==> src/rtl/parallel_buffer_pkg.sv <==
// Shared definitions for the parallel_buffer_stage register slice.
// Optional feature macro: PARALLEL_BUFFER_LEVEL_EN (adds the level output).
package parallel_buffer_pkg;

  // Default data word width for the slice and its interface.
  localparam int PB_WIDTH_DEFAULT = 8;

  // Width of the occupancy count for a chain of 'depth' stages.
  // Counts 0..depth inclusive, so it needs clog2(depth+1) bits.
  function automatic int level_w(input int depth);
    return (depth < 1) ? 1 : $clog2(depth + 1);
  endfunction

endpackage

==> src/rtl/parallel_buffer_stage_if.sv <==
// Valid/ready word channel used on both sides of parallel_buffer_stage.
// Optional feature macro of the slice: PARALLEL_BUFFER_LEVEL_EN (not used here).
//
// Handshake: a word transfers at a rising edge when write && ready are both 1.
// While write=1 and ready=0 the master must hold data and write unchanged;
// ready may depend combinationally on the downstream side, never on write.
interface parallel_buffer_stage_if
  import parallel_buffer_pkg::*;
#(
  parameter int WIDTH = PB_WIDTH_DEFAULT
);

  logic [WIDTH-1:0] data;   // word offered by the master
  logic             write;  // data is valid
  logic             ready;  // slave accepts data at the next rising edge

  // Producer side of a channel.
  modport master (
    output data,
    output write,
    input  ready
  );

  // Consumer side of a channel.
  modport slave (
    input  data,
    input  write,
    output ready
  );

endinterface

==> src/rtl/parallel_buffer_cell.sv <==
// One full/data register stage of the parallel buffer chain.
// Optional feature macro of the slice: PARALLEL_BUFFER_LEVEL_EN (not used here).
//
// The stage is ready when it is empty or when the stage after it is ready,
// so a full stage can hand its word on and capture a new one in one edge.
module parallel_buffer_cell
  import parallel_buffer_pkg::*;
#(
  parameter int WIDTH = PB_WIDTH_DEFAULT
) (
  input  logic             clock,
  input  logic             reset_n,
  input  logic             valid_i,       // word offered by the previous stage
  input  logic [WIDTH-1:0] data_i,
  input  logic             ready_next_i,  // next stage (or consumer) ready
  output logic             ready_o,       // this stage accepts data_i
  output logic             full_o,        // this stage holds a valid word
  output logic [WIDTH-1:0] data_o
);

  logic             full_q;
  logic             full_d;
  logic [WIDTH-1:0] data_q;
  logic [WIDTH-1:0] data_d;

  // Ready ripples back from the consumer; empty stages are always ready.
  assign ready_o = !full_q || ready_next_i;

  // Next-state: capture on accept, empty on drain-only, otherwise hold.
  always_comb begin
    full_d = full_q;
    data_d = data_q;
    if (valid_i && ready_o) begin
      data_d = data_i;
      full_d = 1'b1;
    end else if (ready_next_i) begin
      full_d = 1'b0;
    end
  end

  // Stage registers; data keeps its last value when the stage empties.
  always_ff @(posedge clock or negedge reset_n) begin
    if (!reset_n) begin
      full_q <= 1'b0;
      data_q <= '0;
    end else begin
      full_q <= full_d;
      data_q <= data_d;
    end
  end

  assign full_o = full_q;
  assign data_o = data_q;

endmodule

==> src/rtl/parallel_buffer_stage.sv <==
// Valid/ready register slice built from DEPTH chained one-word stages.
// Breaks timing paths between producer and consumer: data_out and write_out
// come straight from the last stage's registers. write_ready is combinational
// through the ready chain so a full chain with a ready consumer still streams
// one word per cycle.
// Optional feature macro: PARALLEL_BUFFER_LEVEL_EN adds the 'level' output,
// a registered count of occupied stages.
module parallel_buffer_stage
  import parallel_buffer_pkg::*;
#(
  parameter int WIDTH = PB_WIDTH_DEFAULT,
  parameter int DEPTH = 1
) (
  input  logic                   clock,
  input  logic                   reset_n,
  // Producer side: up.data = data_in, up.write = write_in, up.ready = write_ready
  parallel_buffer_stage_if.slave  up,
  // Consumer side: dn.data = data_out, dn.write = write_out, dn.ready = next_ready
  parallel_buffer_stage_if.master dn
`ifdef PARALLEL_BUFFER_LEVEL_EN
  ,
  output logic [level_w(DEPTH)-1:0] level
`endif
);

  // Stage chain: stage 0 faces the producer, stage DEPTH-1 the consumer.
  for (genvar k = 0; k < DEPTH; k++) begin : g_stage
    logic             valid_in_w;
    logic [WIDTH-1:0] data_in_w;
    logic             ready_next_w;
    logic             ready_w;
    logic             full_w;
    logic [WIDTH-1:0] data_w;

    // Forward path: stage k takes the previous stage's registered word.
    if (k == 0) begin : g_head
      assign valid_in_w = up.write;
      assign data_in_w  = up.data;
    end else begin : g_link
      assign valid_in_w = g_stage[k-1].full_w;
      assign data_in_w  = g_stage[k-1].data_w;
    end

    // Backward path: ready comes from the next stage or from the consumer.
    if (k == DEPTH - 1) begin : g_tail
      assign ready_next_w = dn.ready;
    end else begin : g_mid
      assign ready_next_w = g_stage[k+1].ready_w;
    end

    parallel_buffer_cell #(
      .WIDTH (WIDTH)
    ) u_cell (
      .clock        (clock),
      .reset_n      (reset_n),
      .valid_i      (valid_in_w),
      .data_i       (data_in_w),
      .ready_next_i (ready_next_w),
      .ready_o      (ready_w),
      .full_o       (full_w),
      .data_o       (data_w)
    );
  end

  assign up.ready = g_stage[0].ready_w;
  assign dn.write = g_stage[DEPTH-1].full_w;
  assign dn.data  = g_stage[DEPTH-1].data_w;

`ifdef PARALLEL_BUFFER_LEVEL_EN
  localparam int LW = level_w(DEPTH);

  logic          accept_w;
  logic          drain_w;
  logic [LW-1:0] level_q;
  logic [LW-1:0] level_d;

  assign accept_w = up.write && g_stage[0].ready_w;
  assign drain_w  = g_stage[DEPTH-1].full_w && dn.ready;

  // Occupancy moves only when exactly one of accept/drain happens.
  always_comb begin
    level_d = level_q;
    case ({accept_w, drain_w})
      2'b10:   level_d = level_q + LW'(1);
      2'b01:   level_d = level_q - LW'(1);
      default: level_d = level_q;
    endcase
  end

  // Occupancy register.
  always_ff @(posedge clock or negedge reset_n) begin
    if (!reset_n) begin
      level_q <= '0;
    end else begin
      level_q <= level_d;
    end
  end

  assign level = level_q;
`else
  // Without the level feature the slice carries no occupancy counter.
`endif

endmodule

==> src/flat_wrapper.sv <==
// flat-port wrapper written by rule: the top's interface ports become plain ports
module parallel_buffer_stage_flat import parallel_buffer_pkg::*;
#(
  parameter int WIDTH = PB_WIDTH_DEFAULT,
  parameter int DEPTH = 1
)
  (clock, reset_n, up_data, up_write, up_ready, dn_data, dn_write, dn_ready);
  parallel_buffer_stage_if #(.WIDTH(WIDTH)) up_i ();
  parallel_buffer_stage_if #(.WIDTH(WIDTH)) dn_i ();
  input  logic clock;
  input  logic reset_n;
  input wire logic [$bits(up_i.data)-1:0] up_data;
  input wire logic [$bits(up_i.write)-1:0] up_write;
  output wire logic [$bits(up_i.ready)-1:0] up_ready;
  output wire logic [$bits(dn_i.data)-1:0] dn_data;
  output wire logic [$bits(dn_i.write)-1:0] dn_write;
  input wire logic [$bits(dn_i.ready)-1:0] dn_ready;
  assign up_i.data = up_data;
  assign up_i.write = up_write;
  assign up_ready = up_i.ready;
  assign dn_data = dn_i.data;
  assign dn_write = dn_i.write;
  assign dn_i.ready = dn_ready;
  parallel_buffer_stage #(.WIDTH(WIDTH), .DEPTH(DEPTH)) u_core (.clock(clock), .reset_n(reset_n), .up(up_i), .dn(dn_i));
endmodule
==> config.mk <==
export PLATFORM = asap7
export DESIGN_NAME = parallel_buffer_stage_flat
export DESIGN_NICKNAME = d
export VERILOG_FILES = /design/src/rtl/parallel_buffer_pkg.sv /design/src/rtl/parallel_buffer_stage_if.sv /design/src/rtl/parallel_buffer_cell.sv /design/src/rtl/parallel_buffer_stage.sv /design/src/flat_wrapper.sv
export SDC_FILE = /design/constraint.sdc
export NUM_CORES = 1
export LEC_CHECK = 0
export BUFFER_PORTS_ARGS = -buffer_cell BUFx2_ASAP7_75t_R
export CORE_AREA = 1 1 5.1 5.3
export CORNER = TC
export DETAILED_ROUTE_END_ITERATION = 8
export DIE_AREA = 0 0 6.1 6.3
export GPL_TIMING_DRIVEN = 0
export PLACE_DENSITY_LB_ADDON = 0.08
export SYNTH_ARGS = -nofsm -noshare
export SYNTH_HDL_FRONTEND = slang
export SYNTH_SLANG_ARGS = --single-unit
==> constraint.sdc <==
# times in ps, capacitances in fF
create_clock -name clock -period 360 [get_ports clock]
set_input_delay 36 -clock clock [delete_from_list [all_inputs] [get_ports clock]]
set_output_delay 36 -clock clock [all_outputs]
set_load 2 [all_outputs]
==> impl_metrics.toml, run 1 <==
[synthesis]
synth.distinct_cells = 10
ys_top_cells_by_area = "DFFASRHQNx1 (52%), OA211x2 (14%), AO21x2 (13%), BUFx6f (6.7%), INVx1 (6.7%)"
synth_area_per_cell_um2 = 0.152
synth_cells = 43
ys_seq_area_share_pct = 52.3
syn_area_um2 = 6.52
synth.largest_area_cell = "DFFASRHQNx1"
synth-seq-cells = 9
synth_top_area_share_pct = 52.3
yosysWarnings = 1

[grt]
grt_max_degree = 11
grt-ovfl-total = 0
grt_first_pass_wirelength_um = 207
gr-usage-all-layers_pct = 4.38
grt_pass1_vias = 544

[worst_setup_path]
worstSetupStartpointType = "flip-flop"
critPathKind = "reg2out"
cp-end-kind = "output port"
path_max_fanout = 2
reg2reg_from = "u_core.g_stage[0].u_cell.full_o$_DFFE_PN0P_"
worstPathArrival_ps = 175
required_ps = 324
crit_path_start = "u_core.g_stage[0].u_cell.full_o$_DFFE_PN0P_"

[final_layout]
fill_cells = 113
fin_area_um2 = 9.49
nets = 88
final_cell_count_no_fill = 105
antenna_cells = 0
drive_gt1_share_pct = 61.3
area_growth_pct = 45.6
fin_util_pct = 57.9

[power]
ir_drop_v = 0.00202
cellLeakagePower_nw = 6.26
total_power_mw = 0.0736
power.density_nw_per_um2 = 7750

[timing]
slew_viol_final = 0
setup_ws_ps = 149
max_freq_mhz = 4750
worst_pin_slew_ps = 57.0
setup-tns-final_ps = 0
rsz0062_at_grt = "no"
hold_violations = 0
finalClockSkew_ps = 1.50
hold_slack_ps = 6.27
relSlewSlack_pct = 82.2
min_period_over_period_pct = 58.5
finalSetupViolCount = 0
period_minus_slack_ps = 211

[drt]
vias_per_cell = 4.67
drt_iter0_drc = 1
first_pass_iters = 2
dr_total_vias = 490
drc = 0
routed_wl_um = 123
postRouteAntennaNets = 0
wl_per_cell_um = 1.17

[placed_design]
dp.cells = 100
dp_hpwl_um = 95.6
portBuffers = 19
dp_slack_ps = 188
dpl_cell_area_um2 = 9.13
gp_congestion = 0.478

[die]
rows = 15
initial_core_util_pct = 39.7
die_h_um = 6.30
ios = 22
dieWidth_um = 6.10
core-area_um2 = 16.4
dieArea_um2 = 38.4

[cts]
cts.sinks = 9
cts-resized-gates = 0
insertion_delay_ps = 39
cts_tree = "done"
clk_transition_reported_paths_ps = 19
h-tree-depth = 1
clockBufferDepth = 2
root_buffer = "BUFx2"
cts_inserted_buffers = 3
postCtsSetupBuffers = 0

[run]
cap_violations = 0

[worst_hold_path]
holdCritPathClass = "in2async"

[outcome]
status = "finished, final reports clean"
-- layer usage --
layer,up-vias,track usage (%),routed length [um]
M7,-,0,0
M3,31,7.89,57
M5,0,2.83,10
M2,249,8.03,40
M4,17,3.10,14
M1,193,-,-
M6,0,0,0
-- cell usage after synthesis --
| cell type | count |
|---|---|
| TIEHIx1 | 1 |
| AO21x2 | 8 |
| INVx1 | 10 |
| BUFx6f | 3 |
| OA211x2 | 8 |
| OAI21x1 | 1 |
| OR2x2 | 1 |
| DFFASRHQNx1 | 9 |
| NAND2x2 | 1 |
| BUFx3 | 1 |
-- cell type report --
class | count | area [um2] | share of cell area, %
buffer | 4 | 0.525 | 5.53
inverter | 10 | 0.437 | 4.61
tie | 9 | 0.394 | 4.15
clock buffer | 4 | 0.292 | 3.07
sequential | 9 | 3.41 | 35.9
tap | 30 | 0.875 | 9.22
timing repair buffer | 20 | 1.46 | 15.4
multi-input combinational | 19 | 2.10 | 22.1
-- placed cells by master (no fill, tap or decap) --
master | synthesis | routed
BUFx2 | 0 | 24
TIEHIx1 | 1 | 9
NAND2x2 | 1 | 1
INVx1 | 10 | 10
DFFASRHQNx1 | 9 | 9
OA211x2 | 8 | 8
BUFx6f | 3 | 3
OR2x2 | 1 | 1
OAI21x1 | 1 | 1
AO21x2 | 8 | 8
BUFx3 | 1 | 1
-- path summary, 6_finish.rpt --
check,to,slack (ps),cells after the start
worst min register to register,u_core.g_stage[0].u_cell.data_o[5]$_DFFE_PN0P_,72,2
worst max-delay path,up_ready,149,3
worst max register to register,u_core.g_stage[0].u_cell.data_o[5]$_DFFE_PN0P_,187,3
worst min-delay path,u_core.g_stage[0].u_cell.data_o[7]$_DFFE_PN0P_,6,2
min in group clock,u_core.g_stage[0].u_cell.full_o$_DFFE_PN0P_,19,3
max in group asynchronous,u_core.g_stage[0].u_cell.full_o$_DFFE_PN0P_,338,2
-- critical path: stages (launching register included) --
cell and delay [ps]:
DFFASRHQNx1 65, OR2x2 28, BUFx3 20, BUFx2 22
-- registers in the layout, summed over array words and instances, names as in the netlist --
| signal | count |
|---|---|
| u_core.g_stage.u_cell.data_o | 8 |
| u_core.g_stage.u_cell.full_o | 1 |
-- cells by family after synthesis --
logic type | Yosys count | share of synthesized area, %
AO/OA/AOI/OAI | 17 | 28.6
AND/OR/NAND/NOR | 2 | 3.58
flip-flops | 9 | 52.3
buffers and inverters | 14 | 14.8
other | 1 | 0.671
-- timing repair --
| action | CTS | global route |
|---|---|---|
| hold buffers | 1 | 0 |
| endpoints found under the setup margin | 0 | 0 |
| endpoints found under the hold margin | 9 | 0 |
-- where the power goes --
part	internal, mW	switching [mW]
Combinational	0.0117	0.0106
Clock	0.0112	0.0107
Sequential	0.0282	0.00116
Total	0.0511	0.0225
Power figures use the tool's default switching activity.
==> run 2: changes to the inputs <==
==> constraint.sdc (replaced) <==
# times in ps, capacitances in fF
create_clock -name clock -period 180 [get_ports clock]
set_input_delay 18 -clock clock [delete_from_list [all_inputs] [get_ports clock]]
set_output_delay 18 -clock clock [all_outputs]
set_load 2 [all_outputs]
==> impl_metrics.toml, run 2 (same netlist as run 1, synthesis figures left out) <==
[die]
dieWidth_um = 6.10
core-area_um2 = 16.4
initial_core_util_pct = 39.7
dieArea_um2 = 38.4
rows = 15
die_h_um = 6.30
ios = 22

[final_layout]
final_cell_count_no_fill = 108
antenna_cells = 0
layout_commonest_cell = "BUFx2"
largest_register_ffs = 8
drive_gt1_share_pct = 62.8
nets = 91
area_growth_pct = 49.7
fill_cells = 111
final_cell_mix = "BUFx2 (24), INVx1 (10), DFFASRHQNx1 (9), TIEHIx1 (9)"

[worst_hold_path]
holdCritPathClass = "in2async"

[worst_setup_path]
worstPathArrival_ps = 209
required_ps = 215
path_max_fanout = 6
worstSetupStartpointType = "flip-flop"
cp-end-kind = "flip-flop"
reg2reg_depth = 4
critPathKind = "reg2reg"

[grt]
grt_first_pass_wirelength_um = 213
grt_pass1_vias = 557
grt-ovfl-total = 0
gr-usage-all-layers_pct = 4.50
grt_max_degree = 11

[timing]
finalSetupViolCount = 0
period_minus_slack_ps = 174
hold_slack_ps = 4.62
worst_pin_slew_ps = 57.5
hold_violations = 0
rsz0062_at_grt = "no"
setup_ws_ps = 5.98
finalClockSkew_ps = 1.60
setup-tns-final_ps = 0
relSlewSlack_pct = 82.0
max_freq_mhz = 5750
min_period_over_period_pct = 96.7
slew_viol_final = 0

[power]
total_power_mw = 0.149
cellLeakagePower_nw = 6.59
power.density_nw_per_um2 = 15300
ir_drop_v = 0.00406

[placed_design]
dp_hpwl_um = 95.6
gp_congestion = 0.478
dp.cells = 100
dp_slack_ps = 8.14
portBuffers = 19

[cts]
cts.sinks = 9
clockBufferDepth = 2
cts_tree = "done"
insertion_delay_ps = 39
root_buffer = "BUFx2"
h-tree-depth = 1
clk_transition_reported_paths_ps = 19
cts_inserted_buffers = 3

[drt]
vias_per_cell = 4.67
drt_iter0_drc = 4
drc = 0
postRouteAntennaNets = 0
wl_per_cell_um = 1.17
routed_wl_um = 126
first_pass_iters = 2
dr_total_vias = 504

[outcome]
status = "finished, final reports clean"

[run]
cap_violations = 0
run 2: area by class of cell:
class	instances	area (um2)	area share, %
Sequential cell	9	3.41	35.0
Tie cell	9	0.394	4.04
Inverter	10	0.437	4.48
Clock buffer	4	0.292	2.99
Buffer	3	0.437	4.48
Multi-Input combinational cell	19	2.10	21.5
Tap cell	30	0.875	8.97
Timing Repair Buffer	24	1.81	18.5
run 2: timing repair:
action                     in CTS  in global routing
setup endpoints to repair       2                  2
hold buffers                    3                  0
gates resized for setup         1                  1
hold endpoints to repair       10                  0
pin swaps                       1                  1
setup buffers                   1                  1
run 2: report_power, final:
part	switching, mW	internal [mW]
sequential	0.00233	0.0564
clock	0.0215	0.0225
combinational	0.0216	0.0248
total	0.0455	0.104
run 2: worst max-delay path: stages, from the launching register on:
cell	delay [ps]
DFFASRHQNx1	65
BUFx6f	25
BUFx3	22
OA211x2	32
AO21x2	25
run 2: final timing paths:
path                                                                startpoint                                        endpoint  slack, ps
worst max-delay path               u_core.g_stage[0].u_cell.full_o$_DFFE_PN0P_  u_core.g_stage[0].u_cell.data_o[5]$_DFFE_PN0P_          6
worst min-delay path                                                   reset_n  u_core.g_stage[0].u_cell.data_o[7]$_DFFE_PN0P_          5
worst max register to register     u_core.g_stage[0].u_cell.full_o$_DFFE_PN0P_  u_core.g_stage[0].u_cell.data_o[5]$_DFFE_PN0P_          6
worst min register to register  u_core.g_stage[0].u_cell.data_o[5]$_DFFE_PN0P_  u_core.g_stage[0].u_cell.data_o[5]$_DFFE_PN0P_         72
max in group asynchronous                                              reset_n     u_core.g_stage[0].u_cell.full_o$_DFFE_PN0P_        160
min in group clock                                                    up_write     u_core.g_stage[0].u_cell.full_o$_DFFE_PN0P_         19
run 2: per-stage QoR:
step	area, um2	utilization, %
after floorplan	6.87	-
after global routing	9.75	59.5
final	9.75	59.5
after detailed placement	9.13	55.6
after global placement	9.13	55.6
after CTS	9.65	58.8
run 2: per-layer routing:
| metal | global-route usage [%] | wire length, um | share of wire [%] |
|---|---|---|---|
| M7 | 0 | 0 | 0 |
| M5 | 2.94 | 10 | 7.9 |
| M4 | 2.98 | 12 | 9.5 |
| M6 | 0 | 0 | 0 |
| M3 | 8.46 | 60 | 48 |
| M2 | 7.92 | 42 | 33 |
==> run 3: changes to the inputs <==
--- a/config.mk
+++ b/config.mk
@@ -8,10 +8,12 @@
 export BUFFER_PORTS_ARGS = -buffer_cell BUFx2_ASAP7_75t_R
 export CORE_AREA = 1 1 5.1 5.3
 export CORNER = TC
+export CTS_BUF_LIST = BUFx16f_ASAP7_75t_R
 export DETAILED_ROUTE_END_ITERATION = 8
 export DIE_AREA = 0 0 6.1 6.3
 export GPL_TIMING_DRIVEN = 0
 export PLACE_DENSITY_LB_ADDON = 0.08
+export SLEW_MARGIN = 15
 export SYNTH_ARGS = -nofsm -noshare
 export SYNTH_HDL_FRONTEND = slang
 export SYNTH_SLANG_ARGS = --single-unit
==> impl_metrics.toml, run 3 (same netlist as run 1, synthesis figures left out) <==
[placed_design]
dp_hpwl_um = 95.6
dp_slack_ps = 8.14
gp_congestion = 0.478
portBuffers = 19

[final_layout]
layout_commonest_cell = "BUFx2"
drive_gt1_share_pct = 59.5
fin_util_pct = 61.8
antenna_cells = 0
ff_latch_area_um2 = 3.41
multi_input_area_um2 = 2.10
fill_cells = 109
largest_register_ffs = 8
nets = 87
area_growth_pct = 55.5
final_cell_mix = "BUFx2 (19), INVx1 (11), DFFASRHQNx1 (9), TIEHIx1 (9)"

[drt]
wl_per_cell_um = 1.18
vias_per_cell = 4.62
postRouteAntennaNets = 0
first_pass_iters = 2
routed_wl_um = 123
dr_total_vias = 480
drc = 0
drt_iter0_drc = 1

[timing]
slew_viol_final = 0
finalClockSkew_ps = 0.897
rsz0062_at_grt = "no"
hold_slack_ps = -0.774
max_freq_mhz = 5790
finalSetupViolCount = 0
setup-tns-final_ps = 0
period_minus_slack_ps = 173
min_period_over_period_pct = 96.0
hold_violations = 9
setup_ws_ps = 7.28
relSlewSlack_pct = 81.9
worst_pin_slew_ps = 58.0

[worst_setup_path]
worstPathArrival_ps = 189
cp-end-kind = "flip-flop"
reg2reg_setup_slack_ps = 7
reg2reg_depth = 3
path_max_fanout = 10
critPathKind = "reg2reg"
worstSetupStartpointType = "flip-flop"
required_ps = 197

[cts]
cts_tree = "done"
insertion_delay_ps = 34
postCtsSetupBuffers = 0
cts.sinks = 9
root_buffer = "BUFx16f"
clockBufferDepth = 2
clk_transition_reported_paths_ps = 8
cts_inserted_buffers = 3
h-tree-depth = 1

[power]
cellLeakagePower_nw = 7.47
total_power_mw = 0.250
ir_drop_v = 0.00755
power.density_nw_per_um2 = 24700

[die]
initial_core_util_pct = 39.7
rows = 15
dieWidth_um = 6.10
die_h_um = 6.30
ios = 22
core-area_um2 = 16.4
dieArea_um2 = 38.4

[outcome]
status = "complete, but fails checks"
violations = "negative hold slack"

[grt]
gr-usage-all-layers_pct = 4.28
grt_max_degree = 11
grt_first_pass_wirelength_um = 208
grt-ovfl-total = 0
grt_pass1_vias = 547

[run]
cap_violations = 0

[worst_hold_path]
holdCritPathClass = "in2async"
[run 3: cell count changes in the layout (fill, tap and decap cells not counted)]
cell     before  now
BUFx16f       0    3
INVx1        10   11
BUFx2        24   19
BUFx3         4    1
[run 3: per-stage QoR]
step | cells | instance area, um2 | hold slack, ps
floorplan | 51 | 6.87 | -3.16
global placement | 100 | 9.13 | 19.7
detailed placement | 100 | 9.13 | 19.8
CTS | 104 | 10.1 | 0.976
global route | 104 | 10.1 | 0.582
finish | 104 | 10.1 | -0.774
[run 3: critical path, cell delays in order, from the launching register on]
cell and delay [ps]:
DFFASRHQNx1 62, BUFx6f 28, OAI21x1 32, AO21x2 31
[run 3: power breakdown]
group | internal, mW | total (mW) | leakage, nW | switching [mW]
logic | 0.0230 | 0.0441 | 4.35 | 0.0211
clock network | 0.116 | 0.147 | 1.56 | 0.0310
registers | 0.0570 | 0.0593 | 1.56 | 0.00232
[run 3: path summary, 6_finish.rpt]
| check | start | to |
|---|---|---|
| worst min-delay path | reset_n | u_core.g_stage[0].u_cell.data_o[2]$_DFFE_PN0P_ |
| worst min register to register | u_core.g_stage[0].u_cell.data_o[5]$_DFFE_PN0P_ | u_core.g_stage[0].u_cell.data_o[5]$_DFFE_PN0P_ |
| worst max-delay path | u_core.g_stage[0].u_cell.full_o$_DFFE_PN0P_ | u_core.g_stage[0].u_cell.data_o[5]$_DFFE_PN0P_ |
| min in group clock | up_write | u_core.g_stage[0].u_cell.full_o$_DFFE_PN0P_ |
| max in group asynchronous | reset_n | u_core.g_stage[0].u_cell.data_o[5]$_DFFE_PN0P_ |
| worst max register to register | u_core.g_stage[0].u_cell.full_o$_DFFE_PN0P_ | u_core.g_stage[0].u_cell.data_o[5]$_DFFE_PN0P_ |
[run 3: area by class of cell]
type | count | share of cell area (%)
sequential | 9 | 33.7
multi-input combinational | 19 | 20.7
timing repair buffer | 20 | 14.5
clock buffer | 3 | 9.50
tap | 30 | 8.63
buffer | 3 | 4.32
inverter | 10 | 4.32
tie | 9 | 3.88
clock inverter | 1 | 0.432
[run 3: repair_timing]
item                                    in CTS  in global routing
resized for setup                            1                  0
hold buffers                                 1                  0
endpoints found under the setup margin       1                  0
endpoints found under the hold margin        9                  0
[run 3: routing by layer]
| metal | GRT usage (%) | up-vias | routed length (um) |
|---|---|---|---|
| M7 | 0 | - | 0 |
| M6 | 0 | 0 | 0 |
| M5 | 2.61 | 0 | 10 |
| M4 | 2.75 | 14 | 15 |
| M3 | 8.14 | 34 | 58 |
| M2 | 7.72 | 241 | 38 |
| M1 | - | 191 | - |
